<file path="src/rtl/hamming_pkg.sv">
// Shared constants, types and helpers for the Hamming single-error corrector.
package hamming_pkg;

  localparam int unsigned COLS_DEF = 7;
  localparam int unsigned ROWS_DEF = 3;
  localparam int unsigned DATA_DEF = COLS_DEF - ROWS_DEF;

  // Upper bound on codeword width handled by the generic helpers below
  localparam int unsigned MAX_COLS = 32;
  localparam int unsigned IDX_W    = $clog2(MAX_COLS);

  typedef struct packed {
    logic [COLS_DEF-1:0] code;
    logic [DATA_DEF-1:0] data;
    logic                err;
    logic                uncorr;
  } hamming_rec_t;

  // Column i is a check bit when its syndrome value i+1 is a power of two
  function automatic logic is_parity_pos(input int unsigned i);
    return ((i + 1) & i) == 0;
  endfunction

  // Packs the non-check bits of the first cols bits of code, ascending, into the LSBs
  function automatic logic [MAX_COLS-1:0] extract_data(input logic [MAX_COLS-1:0] code,
                                                        input int unsigned cols);
    logic [MAX_COLS-1:0] data;
    logic [IDX_W-1:0]    k;
    data = '0;
    k    = '0;
    for (int unsigned i = 0; i < MAX_COLS; i++) begin
      if (i < cols && !is_parity_pos(i)) begin
        data[k] = code[IDX_W'(i)];
        k       = k + IDX_W'(1);
      end
    end
    return data;
  endfunction

endpackage

</file>
<file path="src/rtl/hamming_corrector_bit_flip.sv">
// Syndrome decoder: one-hot flip mask for the erroneous column plus out-of-range flag.
module hamming_bit_flip #(
  parameter int unsigned COLS = 7,
  parameter int unsigned ROWS = 3
) (
  input  logic [ROWS-1:0] syn,
  output logic [COLS-1:0] flip_mask_c,
  output logic            uncorr_c
);

  // Column i carries check-matrix value i+1, so it flips when the syndrome equals it
  for (genvar i = 0; i < COLS; i++) begin : g_col
    assign flip_mask_c[i] = (syn == ROWS'(i + 1));
  end

  assign uncorr_c = 32'(syn) > COLS;

endmodule

</file>
<file path="src/rtl/hamming_corrector.sv">
// Single-error Hamming corrector with one registered valid/ready output stage.
// Define HAMMING_ERR_CNT_EN to build the saturating corrected-word counter.
module hamming_corrector
  import hamming_pkg::*;
#(
  parameter int unsigned COLS   = COLS_DEF,
  parameter int unsigned ROWS   = ROWS_DEF,
  parameter int unsigned DATA_W = COLS - ROWS,
  parameter int unsigned CNT_W  = 16
) (
  input  logic              clk,
  input  logic              rst_n,
  input  logic              in_valid,
  output logic              in_ready,
  input  logic [COLS-1:0]   in_code,
  input  logic [ROWS-1:0]   in_syn,
  output logic              out_valid,
  input  logic              out_ready,
  output logic [COLS-1:0]   out_code,
  output logic [DATA_W-1:0] out_data,
  output logic              out_err,
  output logic              out_uncorr,
  output logic [CNT_W-1:0]  err_cnt
);

  typedef struct packed {
    logic [COLS-1:0]   code;
    logic [DATA_W-1:0] data;
    logic              err;
    logic              uncorr;
  } rec_t;

  logic [COLS-1:0] flip_mask;
  logic [COLS-1:0] code_fix;
  logic            uncorr;
  logic            xfer;
  logic            corrected;

  logic out_valid_q, out_valid_d;
  rec_t out_rec_q,   out_rec_d;

  hamming_bit_flip #(
    .COLS(COLS),
    .ROWS(ROWS)
  ) u_bit_flip (
    .syn        (in_syn),
    .flip_mask_c(flip_mask),
    .uncorr_c   (uncorr)
  );

  // Ready whenever the output register is empty or being drained this cycle
  assign in_ready  = !out_valid_q || out_ready;
  assign xfer      = in_valid && in_ready;
  assign code_fix  = in_code ^ flip_mask;
  assign corrected = |flip_mask;

  always_comb begin
    out_valid_d = out_valid_q;
    out_rec_d   = out_rec_q;
    if (xfer) begin
      out_valid_d      = 1'b1;
      out_rec_d.code   = code_fix;
      out_rec_d.data   = DATA_W'(extract_data(MAX_COLS'(code_fix), COLS));
      out_rec_d.err    = corrected;
      out_rec_d.uncorr = uncorr;
    end else if (out_ready) begin
      out_valid_d = 1'b0;
    end
  end

  always_ff @(posedge clk or negedge rst_n) begin
    if (!rst_n) begin
      out_valid_q <= 1'b0;
      out_rec_q   <= '0;
    end else begin
      out_valid_q <= out_valid_d;
      out_rec_q   <= out_rec_d;
    end
  end

  assign out_valid  = out_valid_q;
  assign out_code   = out_rec_q.code;
  assign out_data   = out_rec_q.data;
  assign out_err    = out_rec_q.err;
  assign out_uncorr = out_rec_q.uncorr;

`ifdef HAMMING_ERR_CNT_EN
  logic [CNT_W-1:0] err_cnt_q, err_cnt_d;

  // Saturating count of accepted words that needed a bit flip
  always_comb begin
    err_cnt_d = err_cnt_q;
    if (xfer && corrected && (err_cnt_q != '1)) begin
      err_cnt_d = err_cnt_q + CNT_W'(1);
    end
  end

  always_ff @(posedge clk or negedge rst_n) begin
    if (!rst_n) begin
      err_cnt_q <= '0;
    end else begin
      err_cnt_q <= err_cnt_d;
    end
  end

  assign err_cnt = err_cnt_q;
`else
  assign err_cnt = '0;
`endif

endmodule
</file>
<file path="config.mk">
export PLATFORM = ihp-sg13g2
export DESIGN_NAME = hamming_corrector
export DESIGN_NICKNAME = d
export VERILOG_FILES = /design/src/rtl/hamming_pkg.sv /design/src/rtl/hamming_corrector_bit_flip.sv /design/src/rtl/hamming_corrector.sv
export SDC_FILE = /design/constraint.sdc
export NUM_CORES = 1
export LEC_CHECK = 0
export ABC_AREA = 0
export BUFFER_PORTS_ARGS = -buffer_cell sg13g2_buf_2
export CORE_AREA = 24 24 87 90
export CTS_BUF_LIST = sg13g2_buf_8
export DETAILED_ROUTE_END_ITERATION = 12
export DIE_AREA = 0 0 111 114
export GPL_ROUTABILITY_DRIVEN = 0
export SETUP_SLACK_MARGIN = 0.1
export SLEW_MARGIN = 30
export SYNTH_ARGS = -nofsm -noshare
export SYNTH_HDL_FRONTEND = slang
export SYNTH_HIERARCHICAL = 1
export SYNTH_SLANG_ARGS = --single-unit
</file>
<file path="constraint.sdc">
create_clock -name clk -period 1.5 [get_ports clk]
set_input_delay 0 -clock clk [delete_from_list [all_inputs] [get_ports clk]]
set_output_delay 0 -clock clk [all_outputs]
set_load 0.02 [all_outputs]
</file>
# Word-level counts from Yosys, hierarchy flattened
# Cells that the tools add are included.
dict set report word_totals {
  elab_cells 19
  mem_bits_rw 0
  output_inout_bits 31
  ff_bits 13
  romBits 0
  latch_bits 0
  mem_count 0
}
dict set report classes {
  mul 0
  n_lt_le_gt_ge 0
  div_mod_pow 0
  n_reduce_logical 5
  shift 0
  bitwise 1
  n_eq_ne 7
  addsub 0
  muxes 2
}
# operator count
set ops {}
lappend ops {{3-bit equality test (second input constant)} 4}
lappend ops {{7-bit OR reduction} 1}
lappend ops {{7-bit bitwise XOR} 1}
lappend ops {{3-bit by 2-bit equality test with 1-bit output (second input constant)} 2}
lappend ops {{3-bit by 1-bit equality test with 1-bit output (second input constant)} 1}
lappend ops {{1-bit 2-to-1 mux} 2}
lappend ops {{2-bit nonzero test} 1}
lappend ops {{1-bit logical AND} 1}
lappend ops {{1-bit logical NOT} 1}
lappend ops {{1-bit logical OR} 1}

# Logic depth before layout (Yosys ltp)
# Gate-level depths: netlist (run 1).
dict set report depth {
  depth_word 4
  mapped_depth 5
  mapped_depth_nobuf 5
}

# Hierarchy
# The synthesis (run 1) kept the hierarchy.
# module cells_each instances area_per_inst_um2
set by_module_without_submodules {}
lappend by_module_without_submodules {hamming_corrector 54 1 992.5}
lappend by_module_without_submodules {hamming_bit_flip 12 1 116.1}

# Least setup slack after synthesis (run 1)
# No wires, ideal clock.
dict set report synth_timing {
  path_kind {register to register}
  start {register out_valid_q, in the netlist out_valid}
  end {register out_rec_q, in the netlist out_data[0]}
  setup_slack_ns 0.732
  arrival_time_ns 0.646
  setup_time_ns 0.122
  path_stages_with_launch 5
  synth_period_minus_slack_ns 0.768
  n_path_buf 1
  path_cell_list {dfrbpq_1 > nand2b_2 > nand2_2 > buf_8 > mux2_1}
}
dict set report synth_between {
  elab_chain_cells 3
}
# element line_no
set synth_rtl {}
lappend synth_rtl {{start: declaration} hamming_corrector.sv:39} ;# logic out_valid_q, out_valid_d;
lappend synth_rtl {{start signal: assignment} hamming_corrector.sv:76} ;# out_valid_q <= out_valid_d;
lappend synth_rtl {{1-bit logical NOT} hamming_corrector.sv:52} ;# assign in_ready = !out_valid_q || out_ready;
lappend synth_rtl {{1-bit logical OR} hamming_corrector.sv:52}
lappend synth_rtl {{named net in_ready} hamming_corrector.sv:14} ;# output logic in_ready,
lappend synth_rtl {{1-bit logical AND} hamming_corrector.sv:53} ;# assign xfer = in_valid && in_ready;
lappend synth_rtl {{end signal: assignment} hamming_corrector.sv:77} ;# out_rec_q <= out_rec_d;
lappend synth_rtl {{end: declaration} hamming_corrector.sv:40} ;# rec_t out_rec_q, out_rec_d;
# The timed path passes the listed nets, and every way through them passes these cells.
# A chain may end at the register's enable or synchronous reset.

# Final worst setup path (run 1)
dict set report layout_timing {
  start {register out_valid_q, in the netlist out_valid}
  end {register out_rec_q, in the netlist out_code[0]}
}
dict set report layout_between {
  elab_chain_cells 3
}
# element line_no
set layout_rtl {}
lappend layout_rtl {{1-bit logical NOT} hamming_corrector.sv:52}
lappend layout_rtl {{1-bit logical OR} hamming_corrector.sv:52}
lappend layout_rtl {{1-bit logical AND} hamming_corrector.sv:53}
# Every way passes these cells.

==> out/qor.csv, run 1 <==
metric,value,unit
critical path required time,1.51,ns
CTS tree,built,
routed length per placed instance,26.4,um
Worst-Margin Slew,0.198,ns
"most common cell after layout, fill and taps aside",buf_2,
largest net degree at the start of global routing,9,
CP endpoint kind,flop,
"CTS clk-pin slew, worst paths",0.02,ns
post-synth top area share,0.442,
Layout fillers,252,
drt total wl,2430,um
io pins,45,
"commonest cells after routing, fill and taps aside","buf_2 (28), tielo (17), dfrbpq_1 (10)",
Hold Buf Count CTS,0,
PortBufs,28,
Seq cells post-synth,10,
post-synth cell types,16,
area of the multi-input gates,423,um2
post-synthesis mux area share,0.147,
largest family of logic cells by synthesized area,buffers and inverters,
share of post-route cells with drive strength above 1,0.380,
Final ANT Viol Nets,0,
post-CTS setup buffers,0,
Layout area overhead,24.6,%
die area,12700,um2
Comb power frac,0.218,
arrival time of the worst setup path,0.82,ns
post-synthesis simple-gate area fraction,0.142,
max-cap viol count,0,
detailed-route vias per instance,4.55,
number of global-route vias before repair,492,
peak supply drop,0.289,mV
clock skew,0.000155,ns
post-synthesis xor/xnor area fraction,0.0917,
maximum fanout along the worst path,7,
sequential share of the synthesized area,0.442,
dominant cells by area after synthesis,"dfrbpq_1 (44%), mux2_1 (15%), buf_1 (14%), xor2_1 (9.2%), and2_1 (3.3%)",
First-pass DRT Iterations,2,
Ant. Diodes,0,
final hold vios,0,
total gr overflow,0,
RSZ-0062 raised after global routing,false,
core area,3800,um2
post-synth design cell area,1110,um2
Die Span Y,114,um
Via Count,419,
total power,813,uW
number of cells on the worst reg-to-reg path,4,
Internal,637,uW
Longest Clk Path Bufs,2,
htree depth,1,
compound-gate portion of the synthesized area,0,
Synth Area per Inst,16.8,um2
WL Metal3,1470,um
root buffer cell,buf_8,
Pwr Density,589,nW/um2
NetSw,175,uW
clk sink count,10,
Die Width,111,um
Sequential Area,490,um2
DRT iter0 DRCs,22,
period utilisation layout,0.545,
max-fanout violation count,0,
GRT Resource Usage Total,0.0279,
Synth Warn #,4,
post-DP HPWL,2210,um
clock latency at the later pin of the worst-skew pair,0.12,ns
Initial Util,0.292,
Relative slew margins,0.921,
status,"complete, no violations",
Metal4 wire length,0,um
Max Slew Vio Count,0,
Switching Share,0.216,
Syn Inst Count,66,
Final #Nets,108,
# Taps,0,
first-pass GRT wire length,3540,um
CTS Buf Count,3,
WL Metal2,960,um
setup TNS,0,ns
Lkg Pwr,0.158,uW
sequential power share,0.526,
Final setup viols,0,
worst min path class,in -> async,
fmax,1.22,GHz
"Min Clock Period, post-route",0.817,ns
crit start category,flop,
drt drc,0,
clock share of power,0.256,
post-CTS resize count,0,
row cnt,16,
initial antenna violation count,0,
WS Path Type,reg -> reg,
leading area contributor after synthesis,dfrbpq_1,
[final timing paths]
path / start / endpoint / slack (ns)
max: out_valid / out_code[0] / 0.68
min reg2reg: out_uncorr / out_uncorr / 0.31
max in group asynchronous: rst_n / out_data[2] / 1.19
min in group clk: in_valid / out_valid / 0.05
min: rst_n / out_data[0] / 0.05
max reg2reg: out_valid / out_code[0] / 0.68
[power groups by stage]
stage / registers, uW / logic [uW] / clock network (uW)
floorplan: 453 / 97.6 / 0
global placement: 430 / 180 / 0
detailed placement: 431 / 181 / 0
CTS: 429 / 180 / 211
global route: 434 / 194 / 222
finish: 427 / 178 / 208
[flip-flops by register name (all words and copies together) (netlist names)]
| name | count |
|---|---|
| out_code | 3 |
| out_valid | 1 |
| out_data | 4 |
| out_err | 1 |
| out_uncorr | 1 |
[cell families (layout without fill, tap and decap cells)]
kind of cell | Yosys count | in the layout
buf+inv | 23 | 34
xor+xnor | 7 | 7
flops | 10 | 10
mux | 9 | 9
other cells | 2 | 17
simple gates | 15 | 15
[worst max-delay path: stages, from the launching register on]
cell      delay (ns)
dfrbpq_1        0.19
nand2b_2        0.07
nand2_2         0.06
buf_1           0.18
mux2_1          0.20
[area by class of cell]
| cell class | instances | share of cell area |
|---|---|---|
| tie | 17 | 0.0894 |
| sequential | 10 | 0.355 |
| timing repair buffer | 30 | 0.194 |
| inverter | 1 | 0.00394 |
| clock buffer | 3 | 0.0512 |
| multi-input combinational | 31 | 0.306 |
[cell usage after synthesis]
cell,n
and2_1,4
and3_1,2
buf_1,21
buf_8,1
dfrbpq_1,10
inv_1,1
mux2_1,9
nand2_1,1
nand2_2,1
nand2b_1,1
nand2b_2,1
nor2b_2,2
nor3_1,2
nor4_1,1
tielo,2
xor2_1,7
[per-layer routing]
metal | global-route usage | share of wire | vias to the layer above
Metal1 | - | - | 237
Metal2 | 0.0551 | 0.40 | 182
Metal3 | 0.0560 | 0.60 | 0
Metal4 | 0 | 0 | 0
Metal5 | 0 | 0 | -
[through the flow]
step           utilization  hold slack, ns  worst slack, ns  std cells  cell area [um2]
2_1_floorplan            -          0.0968            0.732         81             1220
3_3_place_gp         0.344           0.178            0.708         89             1310
3_5_place_dp         0.344           0.179            0.677         89             1310
4_1_cts              0.363          0.0511            0.671         92             1380
5_1_grt              0.363          0.0549            0.606         92             1380
6_report             0.363          0.0534            0.683         92             1380
Power figures use the tool's default switching activity.
==> run 2, diff against run 1 <==
==> constraint.sdc (replaced) <==
create_clock -name clk -period 0.8 [get_ports clk]
set_input_delay 0 -clock clk [delete_from_list [all_inputs] [get_ports clk]]
set_output_delay 0 -clock clk [all_outputs]
set_load 0.02 [all_outputs]
==> run 2 against run 1 <==
  * Sequential cell count unchanged
  * Hold slack got worse by 0.0025 ns
  * First-iteration DRC count increased by 77%
  * Die area unchanged
  * Combinational power increased by 94%
  * Count of clock-buffer cells in the layout unchanged
  * Via count increased by 1.9%
  * Non-clock buffer count increased by 1
  * Cell count increased by 2.2%
  * Largest power group unchanged
==> out/qor.csv, run 2 (synthesized netlist as in run 1, its figures left out) <==
metric,value,unit
status,"complete, no violations",
Layout area overhead,27.3,%
setup TNS,0,ns
pre-CTS setup slack,0.0694,ns
detailed-route vias per instance,4.54,
# Taps,0,
root buffer cell,buf_8,
initial antenna violation count,0,
WHS,0.0509,ns
"commonest cells after routing, fill and taps aside","buf_2 (28), tielo (17), mux2_1 (9), dfrbpq_1 (9), xor2_1 (7)",
"most common cell after layout, fill and taps aside",buf_2,
clk sink count,10,
post-CTS resize count,0,
die area,12700,um2
drt drc,0,
WL Metal2,1120,um
"CTS clk-pin slew, worst paths",0.03,ns
crit-path max cell delay,0.18,ns
crit-path cells,nand2b_2 > nand2_2 > buf_1 > mux2_1,
PortBufs,28,
max reg flops,4,
Worst-Margin Slew,0.228,ns
max-fanout violation count,0,
Worst path slowest cell,dfrbpq_2,
Layout fillers,250,
CTS Buf Count,3,
crit start category,flop,
drt total wl,2640,um
Lkg Pwr,0.156,uW
Metal4 wire length,0,um
"Min Clock Period, post-route",0.675,ns
crit-path leading delay family,flip-flops,
GRT Resource Usage Total,0.0304,
RSZ-0062 raised after global routing,true,
core area,3800,um2
Final ANT Viol Nets,0,
fmax,1.48,GHz
CTS tree,built,
Die Width,111,um
clock latency at the later pin of the worst-skew pair,0.12,ns
htree depth,1,
routed length per placed instance,28.1,um
WS Path Type,reg -> reg,
post-DP HPWL,2300,um
DRT iter0 DRCs,39,
period utilisation layout,0.844,
"Buf+Inv Stages, Crit Path",1,
number of global-route vias before repair,503,
arrival time of the worst setup path,0.68,ns
Ant. Diodes,0,
total gr overflow,0,
max-cap viol count,0,
largest net degree at the start of global routing,9,
Die Span Y,114,um
row cnt,16,
critical path required time,0.81,ns
first-pass GRT wire length,3820,um
peak supply drop,3.25,mV
WL Metal3,1520,um
io pins,45,
Max Slew Vio Count,0,
final hold vios,0,
clock skew,0.000919,ns
share of post-route cells with drive strength above 1,0.394,
final core utilization,0.371,
Final setup viols,0,
Via Count,427,
CP endpoint kind,flop,
Relative slew margins,0.909,
Initial Util,0.292,
setup ws final,0.125,ns
maximum fanout along the worst path,3,
Pwr Density,1100,nW/um2
Longest Clk Path Bufs,2,
worst min path class,in -> async,
Final #Nets,109,
First-pass DRT Iterations,3,
uppermost layer routed,Metal3,
run 2: power by group:
part | internal [uW] | switching, uW
sequential | 772 | 31.9
combinational | 155 | 191
clock | 280 | 127
run 2: path summary, 6_finish.rpt:
| path | to | cells past startpoint | slack (ns) | startpoint |
|---|---|---|---|---|
| min in group clk | out_valid | 2 | 0.06 | in_valid |
| hold reg to reg | out_code[1] | 1 | 0.31 | out_code[1] |
| setup reg to reg | out_data[2] | 4 | 0.12 | out_valid |
| hold / removal | out_data[0] | 1 | 0.05 | rst_n |
| setup / recovery | out_data[2] | 4 | 0.12 | out_valid |
| max in group asynchronous | out_data[2] | 2 | 0.46 | rst_n |
run 2: worst reg2reg max path, delay by kind of cell, from the launching register on:
family	cells	stage delay [ns]
flops	1	0.18
buf+inv	1	0.09
mux	1	0.16
simple gates	2	0.12
run 2: area by class of cell:
type                            count  area (um2)  area share
Clock buffer                        3        70.8      0.0501
Clock inverter                      1        5.44     0.00386
Inverter                            1        5.44     0.00386
Multi-Input combinational cell     31         423       0.299
Sequential cell                    10         492       0.348
Tie cell                           17         123      0.0874
Timing Repair Buffer               31         292       0.207
run 2: through the flow:
stage | std cells | instance area [um2] | power [uW]
2_1_floorplan | 81 | 1220 | 1030
3_3_place_gp | 89 | 1330 | 1150
3_5_place_dp | 89 | 1330 | 1160
4_1_cts | 93 | 1400 | 1560
5_1_grt | 94 | 1410 | 1630
6_report | 94 | 1410 | 1560
run 2: repair_timing:
item | CTS | global route
setup endpoints to repair | 0 | 7
setup buffers | 0 | 1
hold buffers | 0 | 0
run 2: per-layer routing:
metal,up-vias,GRT usage
Metal1,238,-
Metal3,0,0.0600
Metal5,-,0
Metal2,189,0.0613
Metal4,0,0
